File: src/rtl/bfloat16_add_sequencer.sv
// bfloat16_add_sequencer: queues bfloat16 operand pairs, sequences them through an
// external handshaking adder, and returns each sum with classification flags.
module bfloat16_add_sequencer #(
   parameter int DEPTH   = 4,
   parameter int TIMEOUT = 64
) (
   input  logic        clock,
   input  logic        reset,
   input  logic        in_valid,
   output logic        in_ready,
   input  logic [15:0] in_a,
   input  logic [15:0] in_b,
   output logic [15:0] adder_a,
   output logic [15:0] adder_b,
   input  logic [15:0] adder_sum,
   input  logic        adder_ready,
   output logic        out_valid,
   input  logic        out_ready,
   output logic [15:0] out_sum,
   output logic [3:0]  out_flags,
   output logic [7:0]  op_count
);
   localparam int AW = (DEPTH > 1) ? $clog2(DEPTH) : 1;
   localparam int CW = AW + 1;
   localparam int TW = $clog2(TIMEOUT) + 1;
   typedef enum logic [2:0] {IDLE, ISSUE, RUN, WAIT_DONE, EMIT} state_t;
   state_t        state;
   logic [31:0]   mem [DEPTH];
   logic [AW-1:0] wr_ptr, rd_ptr;
   logic [CW-1:0] count;
   logic [TW-1:0] timer;
   logic [31:0]   head;
   logic          ready_q, push, pop, rise, busy, tmo;
   function automatic logic [3:0] flags_of(input logic [15:0] s);
      return {1'b0, s[14:7] == 8'hFF && s[6:0] != 7'd0, s[14:7] == 8'hFF && s[6:0] == 7'd0,
              s[14:7] == 8'h00 && s[6:0] == 7'd0};
   endfunction
   always_comb begin
      in_ready = count < CW'(DEPTH);
      push     = in_valid && in_ready;
      rise     = adder_ready && !ready_q;
      busy     = state == ISSUE || state == RUN || state == WAIT_DONE;
      tmo      = busy && timer == TW'(TIMEOUT - 1);
      pop      = tmo || (state == WAIT_DONE && rise);
      head     = mem[rd_ptr];
   end
   always_ff @(posedge clock)
      if (push) mem[wr_ptr] <= {in_a, in_b};
   always_ff @(posedge clock) begin
      if (reset) begin
         wr_ptr <= '0;
         rd_ptr <= '0;
         count  <= '0;
      end else begin
         if (push) wr_ptr <= wr_ptr + 1'b1;
         if (pop) rd_ptr <= rd_ptr + 1'b1;
         count <= count + CW'(push) - CW'(pop);
      end
   end
   // The head pair stays in the FIFO until its result is captured, so count includes it.
   always_ff @(posedge clock) begin
      if (reset) begin
         state     <= IDLE;
         adder_a   <= '0;
         adder_b   <= '0;
         out_valid <= 1'b0;
         out_sum   <= '0;
         out_flags <= '0;
         op_count  <= '0;
         ready_q   <= 1'b0;
         timer     <= '0;
      end else begin
         ready_q <= adder_ready;
         if (busy) timer <= timer + 1'b1;
         case (state)
            IDLE:
               if (count != '0) begin
                  adder_a <= head[31:16];
                  adder_b <= head[15:0];
                  timer   <= '0;
                  state   <= ISSUE;
               end
            ISSUE, RUN, WAIT_DONE:
               if (tmo) begin
                  out_sum   <= 16'h7FC1;
                  out_flags <= 4'b1100;
                  out_valid <= 1'b1;
                  state     <= EMIT;
               end else if (state == ISSUE && rise) begin
                  timer <= '0;
                  state <= RUN;
               end else if (state == RUN && !adder_ready) begin
                  timer <= '0;
                  state <= WAIT_DONE;
               end else if (state == WAIT_DONE && rise) begin
                  out_sum   <= adder_sum;
                  out_flags <= flags_of(adder_sum);
                  out_valid <= 1'b1;
                  state     <= EMIT;
               end
            EMIT:
               if (out_ready) begin
                  out_valid <= 1'b0;
                  op_count  <= op_count + 8'd1;
                  state     <= IDLE;
               end
            default: state <= IDLE;
         endcase
      end
   end
endmodule
File: config.mk
export PLATFORM = ihp-sg13g2
export DESIGN_NAME = bfloat16_add_sequencer
export DESIGN_NICKNAME = d
export VERILOG_FILES = /design/src/rtl/bfloat16_add_sequencer.sv
export SDC_FILE = /design/constraint.sdc
export NUM_CORES = 1
export LEC_CHECK = 0
export BUFFER_PORTS_ARGS = -buffer_cell sg13g2_buf_2
export CELL_PAD_IN_SITES_DETAIL_PLACEMENT = 1
export CELL_PAD_IN_SITES_GLOBAL_PLACEMENT = 1
export CORE_UTILIZATION = 25
export CTS_BUF_LIST = sg13g2_buf_8
export DETAILED_ROUTE_END_ITERATION = 8
export PLACE_DENSITY = 0.48
export SYNTH_ARGS = -nofsm -noshare
export SYNTH_HDL_FRONTEND = slang
export SYNTH_SLANG_ARGS = --single-unit
File: constraint.sdc
create_clock -name clock -period 3.6 [get_ports clock]
set_input_delay 0.18 -clock clock [delete_from_list [all_inputs] [get_ports clock]]
set_output_delay 0.18 -clock clock [all_outputs]
set_load 0.02 [all_outputs]
==> metrics.csv, run 1 <==
stage,metric,value,unit
timing,Clock Skew,0.006484,ns
global_routing,gr usage total,5.062,%
detailed_routing,Final ANT Viol Nets,0,
hold_path,Hold Crit Class,primary input to register,
hold_path,hold path startpoint,reset,
timing,Setup Viol. Count Final,0,
worst_setup_path,crit end category,register,
timing,setup_tns,0,ns
global_routing,total global routing overflow,0,
pwr,maximum vdd drop,1.822,mV
placement,Final Wtd Congestion,0.4721,
logic_synthesis,cell count after synthesis,709,
timing,max-fanout violation count,0,
detailed_routing,DR iter-0 viols,205,
worst_setup_path,critical-path cell list,nor2b_2 > nand2_1 > nor2_1 > buf_1 > buf_1 > mux2_1,
timing,Hold WS,0.08002,ns
worst_setup_path,Worst Path Arrival,1.91,ns
detailed_routing,drt first pass iters,4,
run,max-cap violation count,0,
logic_synthesis,count of cell types in the netlist,31,
floorplanning,Core Footprint,66380,um2
worst_setup_path,critical path data required time,3.76,ns
worst_setup_path,CP max stage delay,0.35,ns
final_layout,n_diodes,0,
final_layout,Final #Nets,1121,
final_layout,most frequent cells in the layout,"dfrbpq_1 (207), tiehi (207), mux2_1 (131)",
status,status,finished clean,
global_routing,vias in the first global route,6713,
floorplanning,FP Rows,68,
clock_tree,H-tree depth,2,
clock_tree,"CTS clk-pin slew, worst paths",0.03,ns
worst_setup_path,Critical Path Stages,6,
worst_setup_path,Worst Path Buf+Inv,2,
detailed_routing,WL Metal2,16.77,mm
clock_tree,CTS root buf,buf_8,
worst_setup_path,cells on worst reg2reg path,6,
clock_tree,CTS resizes,0,
clock_tree,hold buffer count at cts,0,
clock_tree,CTS Buf Count,31,
logic_synthesis,predominant post-synthesis flop cell,dfrbpq_1,
final_layout,area delta synth->final,19.92,%
final_layout,Util after Layout,30.21,%
pwr,total power,0.006082,W
detailed_routing,Post-route DRC,0,
hold_path,worst-case hold path end point,out_sum[14],
worst_setup_path,"critical path fanouts, max",8,
placement,PortBufs,114,
worst_setup_path,r2r endpoint,mem[3][8],
logic_synthesis,synthesized area per cell,23.58,um2
floorplanning,I/O pin cnt,115,
worst_setup_path,Worst path slowest cell,nor2_1,
global_routing,first-pass GRT wire length,50.11,mm
hold_path,WHS Path Cells,2,
floorplanning,Die Ht,293.6,um
final_layout,share of cells above drive strength 1,14.41,%
worst_setup_path,FF-to-FF setup slack,1.85,ns
timing,Final Hold Viols,0,
logic_synthesis,post-synthesis cell area,16720,um2
detailed_routing,wire per inst,31.09,um
detailed_routing,vias per std cell,5.441,
detailed_routing,routed wl Metal4,45,um
clock_tree,CTS tree,done,
clock_tree,Post CTS Setup Buffer Count,0,
floorplanning,total die area,86210,um2
logic_synthesis,sequential area share after synthesis,60.65,%
pwr,PwrDens,303.3,nW/um2
global_routing,largest net degree at the start of global routing,9,
clock_tree,worst skew pair latency,0.27,ns
placement,placed insts,1035,
detailed_routing,routed wire length,33.24,mm
final_layout,"non-filler cells, final",1069,
worst_setup_path,Setup crit start kind,register,
logic_synthesis,post-synthesis register bit count,207,
timing,RSZ-0062 raised after global routing,no,
timing,worst slew pin tran,0.4793,ns
timing,fin crit share,48.50,%
worst_setup_path,CP most frequent cell,buf_1,
floorplanning,die width,293.6,um
timing,fmax,572.8,MHz
timing,Worst slew margin,80.88,%
clock_tree,CTS Buffer Depth,3,
timing,Final Critical Period,1.746,ns
placement,HPWL after DPL,25.38,mm
worst_setup_path,critical path class,register to register,
floorplanning,initial core utilization,25.19,%
global_routing,initial antenna violation count,0,
floorplanning,Tap Cells,0,
detailed_routing,WL Metal3,16.43,mm
clock_tree,clock sink count,207,
logic_synthesis,Yosys Warn Count,1,
detailed_routing,routed vias,5816,
pwr,leakage,2915,nW
worst_setup_path,critical path's top delay family,simple AND/OR/NAND/NOR gates,
timing,Pins Over Slew Limit,0,
worst_setup_path,worst r2r src,count[2],
metal layers:
layer | global-route usage (%) | part of all wire [%]
Metal2 | 11.35 | 50
Metal4 | 0 | 0.14
Metal3 | 9.065 | 49
Metal5 | 0 | 0
through the flow:
step / setup slack, ns / cell area (um2)
4_1_cts: 1.777 / 20050
3_3_place_gp: 1.732 / 19270
2_1_floorplan: 2.378 / 18210
5_1_grt: 1.661 / 20050
6_report: 1.854 / 20050
3_5_place_dp: 1.692 / 19270
Yosys cell counts (all sizes together), types with 9 or more instances:
| cell | number | area, um2 |
|---|---|---|
| o21ai | 19 | 172.4 |
| xnor2 | 9 | 130.6 |
| nand2b | 12 | 108.9 |
| nand4 | 9 | 97.98 |
| nor3 | 11 | 121.6 |
| inv | 9 | 48.99 |
| xor2 | 9 | 130.6 |
| mux2 | 131 | 2377 |
| buf | 46 | 359.3 |
| dfrbpq | 207 | 10140 |
| nand2 | 91 | 660.4 |
| a21oi | 57 | 517.1 |
| mux4 | 32 | 1219 |
| nor2 | 34 | 250.4 |
report_power, final:
part | total [W] | internal (W) | switching (W)
registers | 0.00408 | 0.00388 | 0.000201
clock network | 0.00127 | 0.000676 | 0.000589
logic | 0.000736 | 0.000421 | 0.000316
total | 0.00608 | 0.00497 | 0.00111
worst max path at each step:
stage	start	endpoint	slack (ns)
final	count[2]	mem[3][8]	1.85
after global routing	count[2]	mem[3][7]	1.66
after CTS	count[2]	mem[0][16]	1.78
after detailed placement	in_valid	mem[0][20]	1.69
after global placement	in_valid	mem[0][20]	1.73
after floorplan	timer[0]	count[1]	2.38
registers in the layout, indices dropped and copies added, names as in the netlist:
name,cells
rd_ptr,2
adder_b,16
out_valid,1
adder_a,16
wr_ptr,2
timer,7
count,3
out_sum,16
state,3
op_count,8
ready_q,1
out_flags,4
mem,128
final cells by class:
| class | instances | area [um2] |
|---|---|---|
| inverters | 9 | 48.99 |
| flip-flops and latches | 207 | 10140 |
| tie cells | 207 | 1502 |
| multi-input cells | 446 | 6164 |
| fillers | 4613 | 46330 |
| clock buffers | 33 | 778.4 |
| clock inverters | 1 | 5.443 |
| repair buffers | 166 | 1412 |
kinds of logic (layout without fill, tap and decap cells):
group	count (synthesis)	in the layout	synth area share, %
flip-flops	207	207	60.65
AND/OR/NAND/NOR	185	185	9.387
multiplexers	163	163	21.51
AO/OA/AOI/OAI	80	80	4.405
buffers and inverters	55	209	2.442
XOR/XNOR	18	18	1.563
other	1	207	0.04341
worst register-to-register path, stage delays in order, from the launching register on:
cell      delay (ns)
dfrbpq_1        0.21
nor2b_2         0.14
nand2_1         0.14
nor2_1          0.35
buf_1           0.27
buf_1           0.30
mux2_1          0.22
(Power assumes the default switching activity.)
==> run 2, diff against run 1 <==
--- a/config.mk
+++ b/config.mk
@@ -11,7 +11,7 @@
 export CORE_UTILIZATION = 25
 export CTS_BUF_LIST = sg13g2_buf_8
 export DETAILED_ROUTE_END_ITERATION = 8
-export PLACE_DENSITY = 0.48
+export PLACE_DENSITY = 0.49
 export SYNTH_ARGS = -nofsm -noshare
 export SYNTH_HDL_FRONTEND = slang
 export SYNTH_SLANG_ARGS = --single-unit
==> constraint.sdc (replaced) <==
create_clock -name clock -period 1.6 [get_ports clock]
set_input_delay 0.08 -clock clock [delete_from_list [all_inputs] [get_ports clock]]
set_output_delay 0.08 -clock clock [all_outputs]
set_load 0.02 [all_outputs]
==> run 2 against run 1 <==
Compared with the run above:
- combinational power rose by 130%
- non-clock buffer count grew 43
- flip-flop and latch count is the same
- clock skew decreased by 0.00065 ns
- sequential share of layout area fell by 1.6 points
==> metrics.csv, run 2 (synthesis gave the netlist of run 1 again) <==
stage,metric,value,unit,change
status,status,finished clean,,
hold_path,Hold Crit Class,primary input to register,,
worst_setup_path,FF-to-FF setup slack,0.25,ns,-1.61 ns
pwr,Sw Share,18.04,%,-0.13 points
clock_tree,H-tree depth,2,,unchanged
floorplanning,Tap Cells,0,,unchanged
global_routing,largest net degree at the start of global routing,9,,unchanged
detailed_routing,vias per std cell,5.457,,+0.30%
worst_setup_path,Worst path slowest cell,nand4_1,,
final_layout,n_diodes,0,,unchanged
detailed_routing,DR iter-0 viols,192,,-6.3%
timing,RSZ-0062 raised after global routing,no,,
detailed_routing,routed wire length,33.52,mm,+0.84%
timing,setup_tns,0,ns,unchanged
detailed_routing,wire per inst,30.14,um,-3.1%
floorplanning,Die Ht,293.6,um,unchanged
floorplanning,Core Footprint,66380,um2,unchanged
clock_tree,clock sink count,207,,unchanged
timing,Final Critical Period,1.354,ns,-0.3919 ns
worst_setup_path,critical path endpoint,rd_ptr[1],,
global_routing,initial antenna violation count,0,,unchanged
worst_setup_path,critical path class,register to register,,
placement,HPWL after DPL,25.53,mm,+0.59%
clock_tree,"CTS clk-pin slew, worst paths",0.03,ns,about the same
final_layout,Top reg by flops,mem,,
timing,Setup Viol. Count Final,0,,unchanged
placement,Final Wtd Congestion,0.4718,,about the same
placement,Post-Place Worst Slack,0.2482,ns,-1.444 ns
timing,worst setup margin,0.2459,ns,-1.608 ns
worst_setup_path,crit path from,timer[0],,
timing,Final Hold Viols,0,,unchanged
placement,dpl cell area,19460,um2,+1.0%
clock_tree,CTS Buffer Depth,3,,unchanged
pwr,Seq pwr share,66.7,%,-0.3 points
worst_setup_path,CP max stage delay,0.28,ns,-0.07 ns
pwr,Combinational Power Share,12.5,%,+0.4 points
final_layout,most frequent cells in the layout,"dfrbpq_1 (207), tiehi (207), buf_2 (132)",,
timing,worst slew pin tran,0.3153,ns,-0.1640 ns
global_routing,vias in the first global route,7009,,+4.4%
clock_tree,CTS resizes,0,,unchanged
pwr,PwrDens,663.4,nW/um2,+120%
worst_setup_path,"critical path fanouts, max",6,,-2
clock_tree,CTS tree,done,,
worst_setup_path,cells on worst reg2reg path,6,,unchanged
worst_setup_path,r2r endpoint,rd_ptr[1],,
pwr,maximum vdd drop,6.119,mV,+240%
final_layout,"Design Area, Final",20690,um2,+3.2%
timing,fmax,738.5,MHz,+29%
final_layout,area delta synth->final,23.73,%,
global_routing,total global routing overflow,0,,unchanged
hold_path,hold path startpoint,in_b[10],,
timing,max-fanout violation count,0,,unchanged
detailed_routing,Post-route DRC,0,,unchanged
timing,Clock Skew,0.005832,ns,-0.0006521 ns
worst_setup_path,worst r2r src,timer[0],,
floorplanning,I/O pin cnt,115,,unchanged
clock_tree,CTS root buf,buf_8,,
detailed_routing,drt first pass iters,3,,-1
worst_setup_path,Setup crit start kind,register,,
timing,Pins Over Slew Limit,0,,unchanged
pwr,leakage,2883,nW,-1.1%
detailed_routing,Final ANT Viol Nets,0,,unchanged
clock_tree,Post CTS Setup Buffer Count,0,,unchanged
final_layout,share of cells above drive strength 1,15.83,%,+1.4 points
final_layout,Final #Nets,1164,,+3.8%
pwr,Sw Pwr,0.002476,W,+120%
global_routing,gr usage total,5.121,%,+0.059 points
final_layout,max reg flops,128,,unchanged
placement,PortBufs,114,,unchanged
timing,Hold WS,0.03192,ns,-0.04811 ns
clock_tree,CTS Buf Count,31,,unchanged
detailed_routing,routed vias,6068,,+4.3%
worst_setup_path,critical path data required time,1.75,ns,-2.01 ns
floorplanning,FP Rows,68,,unchanged
floorplanning,total die area,86210,um2,unchanged
worst_setup_path,Worst Path Arrival,1.50,ns,-0.41 ns
timing,Worst slew margin,87.42,%,+6.5 points
global_routing,first-pass GRT wire length,50.89,mm,+1.6%
worst_setup_path,critical-path cell list,nand4_1 > nor4_2 > buf_1 > o21ai_1 > xor2_1 > nor2_1,,
floorplanning,initial core utilization,25.19,%,unchanged
pwr,Int Pwr,0.01125,W,+130%
pwr,clock network power share,20.8,%,about the same
worst_setup_path,crit end category,register,,
timing,fin crit share,84.63,%,+36 points
clock_tree,worst skew pair latency,0.27,ns,about the same
run,max-cap violation count,0,,unchanged
floorplanning,die width,293.6,um,unchanged
-- run 2: routing by layer --
layer | global-route usage (%) | routed length (um) | up-vias
Metal1 | - | - | 3300
Metal2 | 11.46 | 16980 | 2762
Metal3 | 9.188 | 16520 | 6
Metal4 | 0 | 20 | 0
Metal5 | 0 | 0 | -
-- run 2: how the worst min path moves through the flow --
stage / end / slack (ns) / cells after the start
5_1_grt: mem[1][24] / 0.0003 / 2
3_5_place_dp: out_sum[15] / 0.26 / 3
4_1_cts: mem[2][21] / 0.0001 / 2
2_1_floorplan: out_sum[15] / 0.19 / 2
3_3_place_gp: out_sum[1] / 0.27 / 3
6_report: mem[1][10] / 0.03 / 2
-- run 2: power by group through the flow --
stage / combinational (W) / clock [W] / sequential [W]
after floorplan: 0.00119 / 0 / 0.00914
after global placement: 0.00170 / 0 / 0.00925
final: 0.00171 / 0.00285 / 0.00916
after detailed placement: 0.00170 / 0 / 0.00926
after global routing: 0.00192 / 0.00314 / 0.00927
after CTS: 0.00175 / 0.00295 / 0.00918
-- run 2: stage by stage --
| step | total power, W | util, % | instances |
|---|---|---|---|
| 6_report | 0.01372 | 31.17 | 1112 |
| 5_1_grt | 0.01434 | 31.17 | 1112 |
| 4_1_cts | 0.01388 | 30.99 | 1105 |
| 3_5_place_dp | 0.01096 | 29.32 | 1051 |
| 3_3_place_gp | 0.01095 | 29.32 | 1051 |
| 2_1_floorplan | 0.01033 | - | 915 |
-- run 2: final cells by class --
| class | instances | area [um2] |
|---|---|---|
| Clock buffer | 33 | 778.4 |
| Inverter | 9 | 48.99 |
| Clock inverter | 1 | 5.443 |
| Multi-Input combinational cell | 446 | 6164 |
| Sequential cell | 207 | 10140 |
| Timing Repair Buffer | 209 | 2048 |
| Fill cell | 4584 | 45690 |
| Tie cell | 207 | 1502 |
-- run 2: worst max-delay path, delay by kind of cell (launching register included) --
| family | cells | cell delay [ns] |
|---|---|---|
| AO/OA/AOI/OAI | 1 | 0.11 |
| buffers and inverters | 1 | 0.22 |
| flip-flops | 1 | 0.23 |
| AND/OR/NAND/NOR | 3 | 0.56 |
| XOR/XNOR | 1 | 0.11 |
-- run 2: repair_timing --
item	4_1_cts	5_1_grt
endpoints found under the setup margin	0	0
hold buffers	20	7
hold endpoints to repair	34	10
==> run 3, diff against run 2 <==
--- a/config.mk
+++ b/config.mk
@@ -5,13 +5,14 @@
 export SDC_FILE = /design/constraint.sdc
 export NUM_CORES = 1
 export LEC_CHECK = 0
+export ABC_AREA = 1
 export BUFFER_PORTS_ARGS = -buffer_cell sg13g2_buf_2
 export CELL_PAD_IN_SITES_DETAIL_PLACEMENT = 1
 export CELL_PAD_IN_SITES_GLOBAL_PLACEMENT = 1
 export CORE_UTILIZATION = 25
 export CTS_BUF_LIST = sg13g2_buf_8
 export DETAILED_ROUTE_END_ITERATION = 8
-export PLACE_DENSITY = 0.49
+export PLACE_DENSITY = 0.51
 export SYNTH_ARGS = -nofsm -noshare
 export SYNTH_HDL_FRONTEND = slang
 export SYNTH_SLANG_ARGS = --single-unit
==> constraint.sdc (replaced) <==
create_clock -name clock -period 1.16 [get_ports clock]
set_input_delay 0.058 -clock clock [delete_from_list [all_inputs] [get_ports clock]]
set_output_delay 0.058 -clock clock [all_outputs]
set_load 0.02 [all_outputs]
==> run 3 against run 2 <==
Compared with the run above:
- the flow now finishes with violations (setup timing)
- sequential power grew 48%
- flip-flop and latch count unchanged
- sequential share of layout area decreased by 3.8 points
- synthesized cell count increased by 40%
- cell area increased by 8.4%
- die area increased by 1.1%
- critical path type unchanged
- critical endpoint is now state[0]
==> metrics.csv, run 3 <==
stage,metric,value,unit,change
global_routing,total global routing overflow,0,,unchanged
status,status,"finished, violations left",,
logic_synthesis,cell count after synthesis,996,,+40%
placement,PortBufs,114,,unchanged
global_routing,vias in the first global route,8449,,+21%
floorplanning,Tap Cells,0,,unchanged
timing,fmax,743.9,MHz,+0.72%
final_layout,most frequent cells in the layout,"tiehi (207), dfrbpq_1 (203), o21ai_1 (164)",,
timing,Setup Viol. Count Final,34,,+34
logic_synthesis,sequential area share after synthesis,59.90,%,-0.75 points
floorplanning,initial core utilization,25.36,%,+0.18 points
placement,Final Wtd Congestion,0.4836,,+2.5%
final_layout,"non-filler cells, final",1467,,+32%
logic_synthesis,Synth area leader,dfrbpq_1,,
global_routing,gr usage total,5.445,%,+0.32 points
worst_setup_path,CP max stage delay,0.21,ns,-0.07 ns
floorplanning,Die Ht,295.2,um,+0.55%
clock_tree,clock sink count,207,,unchanged
logic_synthesis,predominant post-synthesis flop cell,dfrbpq_1,,
detailed_routing,Final ANT Viol Nets,0,,unchanged
worst_setup_path,critical path data required time,1.31,ns,-0.44 ns
timing,Final Critical Period,1.344,ns,-0.009726 ns
logic_synthesis,Yosys Warn Count,1,,unchanged
global_routing,initial antenna violation count,0,,unchanged
clock_tree,CTS Buffer Depth,3,,unchanged
pwr,total power,0.02148,W,+57%
final_layout,max reg flops,128,,unchanged
timing,RSZ-0062 raised after global routing,yes,,
pwr,maximum vdd drop,9.167,mV,+50%
floorplanning,FP Rows,68,,unchanged
timing,worst slew pin tran,0.2279,ns,-0.08744 ns
logic_synthesis,Yosys top cell area share,59.90,%,-0.75 points
worst_setup_path,CP most frequent cell,nand3_1,,
detailed_routing,routed wire length,36.62,mm,+9.2%
global_routing,first-pass GRT wire length,56.89,mm,+12%
final_layout,"Design Area, Final",22420,um2,+8.4%
detailed_routing,drt first pass iters,4,,+1
worst_setup_path,crit end category,register,,
logic_synthesis,post-synthesis cell area,16930,um2,+1.3%
timing,fin crit share,115.9,%,+31 points
detailed_routing,Post-route DRC,0,,unchanged
final_layout,area delta synth->final,32.42,%,
clock_tree,worst skew pair latency,0.27,ns,about the same
floorplanning,total die area,87160,um2,+1.1%
placement,placed insts,1406,,+34%
worst_setup_path,critical path class,register to register,,
logic_synthesis,count of cell types in the netlist,31,,unchanged
worst_setup_path,critical-path cell list,inv_8 > nor2b_2 > nand3_1 > nor3_2 > nand3_1 > nand2_2 > buf_2 > inv_4 > nand2_2 > nand3_1 > nor2_1 > a21oi_1 > nor2_1,,
timing,worst setup margin,-0.1843,ns,-0.4303 ns
global_routing,largest net degree at the start of global routing,9,,unchanged
final_layout,share of cells above drive strength 1,20.86,%,+5.0 points
placement,HPWL after DPL,28.13,mm,+10%
hold_path,Hold Crit Class,primary input to register,,
placement,Post-Place Worst Slack,-0.2100,ns,-0.4582 ns
detailed_routing,wire per inst,24.96,um,-17%
worst_setup_path,"critical path fanouts, max",3,,-3
final_layout,Final #Nets,1519,,+30%
detailed_routing,routed vias,7647,,+26%
timing,Pins Over Slew Limit,0,,unchanged
clock_tree,CTS Buf Count,31,,unchanged
final_layout,"commonest non-fill, non-tap cell in the layout",tiehi,,
logic_synthesis,synthesized area per cell,17.00,um2,-28%
clock_tree,CTS root buf,buf_8,,
detailed_routing,vias per std cell,5.213,,-4.5%
worst_setup_path,Worst path slowest cell,dfrbpq_2,,
final_layout,Top reg by flops,mem,,
detailed_routing,DR iter-0 viols,144,,-25%
logic_synthesis,dominant cells by area after synthesis,"dfrbpq_1 (60%), o21ai_1 (8.8%), nand2_1 (7.5%), a21oi_1 (5.6%), mux2_1 (3.4%)",,
logic_synthesis,top post-synthesis cells by count,"dfrbpq_1 (207), nand2_1 (176), o21ai_1 (164)",,
timing,max-fanout violation count,0,,unchanged
clock_tree,"CTS clk-pin slew, worst paths",0.03,ns,about the same
floorplanning,I/O pin cnt,115,,unchanged
logic_synthesis,top-count cell post-synth,dfrbpq_1,,
run,max-cap violation count,0,,unchanged
floorplanning,die width,295.2,um,+0.55%
pwr,PwrDens,958.3,nW/um2,+44%
clock_tree,H-tree depth,2,,unchanged
logic_synthesis,post-synthesis register bit count,207,,unchanged
worst_setup_path,Worst Path Arrival,1.49,ns,about the same
timing,setup_tns,-2.273,ns,-2.273 ns
timing,Worst slew margin,90.91,%,+3.5 points
timing,Final Hold Viols,0,,unchanged
floorplanning,Core Footprint,66750,um2,+0.56%
placement,dpl cell area,20790,um2,+6.8%
status,failing checks,setup timing,,
clock_tree,CTS tree,done,,
final_layout,n_diodes,0,,unchanged
timing,Clock Skew,0.008008,ns,+0.002176 ns
worst_setup_path,Setup crit start kind,register,,
pwr,leakage,2766,nW,-4.1%
==> run 3: cell count changes after synthesis, moves of 22 or more <==
cell / change
o21ai_1: +145
mux2_1: -99
nand2_1: +85
inv_1: +83
a21oi_1: +47
mux4_1: -32
buf_1: +31
a22oi_1: +30
nand2b_1: +22
==> run 3: routing by layer <==
layer	GRT usage, %	wire [um]	vias to the layer above
Metal5	0	0	-
Metal2	13.00	19880	3398
Metal4	0	47	0
Metal3	9.141	16690	12
Metal1	-	-	4237
==> run 3: metrics by stage <==
| step | hold WS, ns | util [%] |
|---|---|---|
| after floorplan | 0.1481 | - |
| final | 0.02686 | 33.59 |
| after CTS | 0.001584 | 33.16 |
| after global routing | 0.005749 | 33.59 |
| after detailed placement | 0.2465 | 31.15 |
| after global placement | 0.2389 | 31.15 |
==> run 3: kinds of logic (layout without fill, tap and decap cells) <==
logic type,count (synthesis),count (layout),synth area share [%]
AO/OA/AOI/OAI,302,302,16.58
AND/OR/NAND/NOR,287,287,13.57
flip-flops,207,207,59.90
buffers and inverters,164,429,6.216
multiplexers,32,32,3.430
XOR/XNOR,3,3,0.2572
other,1,207,0.04287
==> run 3: worst max-delay path: cells and delay by family, from the launching register on <==
kind / cells / cell delay (ns)
AND/OR/NAND/NOR: 9 / 0.81
buffers and inverters: 3 / 0.16
AO/OA/AOI/OAI: 1 / 0.05
flip-flops: 1 / 0.21
==> run 3: power breakdown <==
part           total, W  internal, W  switching [W]
registers        0.0136       0.0128       0.000753
logic           0.00399      0.00193        0.00206
clock network   0.00393      0.00210        0.00183
total            0.0215       0.0168        0.00464
==> run 3: final cells by class <==
type / instances / area [um2]
repair buffers: 298 / 3504
clock buffers: 33 / 778.4
clock inverters: 1 / 5.443
multi-input cells: 624 / 5906
flip-flops and latches: 207 / 10150
tie cells: 207 / 1502
inverters: 97 / 575.2
fillers: 4776 / 44330
==> run 3: repair_timing <==
action | 4_1_cts | 5_1_grt
gates resized for setup | 35 | 41
hold buffers | 18 | 0
setup buffers | 7 | 3
endpoints found under the hold margin | 22 | 0
pin swaps | 8 | 7
endpoints found under the setup margin | 54 | 142
==> run 3: final timing paths <==
check / from / endpoint / slack (ns) / cells after the start
setup / recovery: state[2] / state[0] / -0.18 / 13
hold / removal: in_a[7] / mem[0][23] / 0.03 / 3
setup reg to reg: state[2] / state[0] / -0.18 / 13
hold reg to reg: mem[3][13] / mem[3][13] / 0.29 / 2
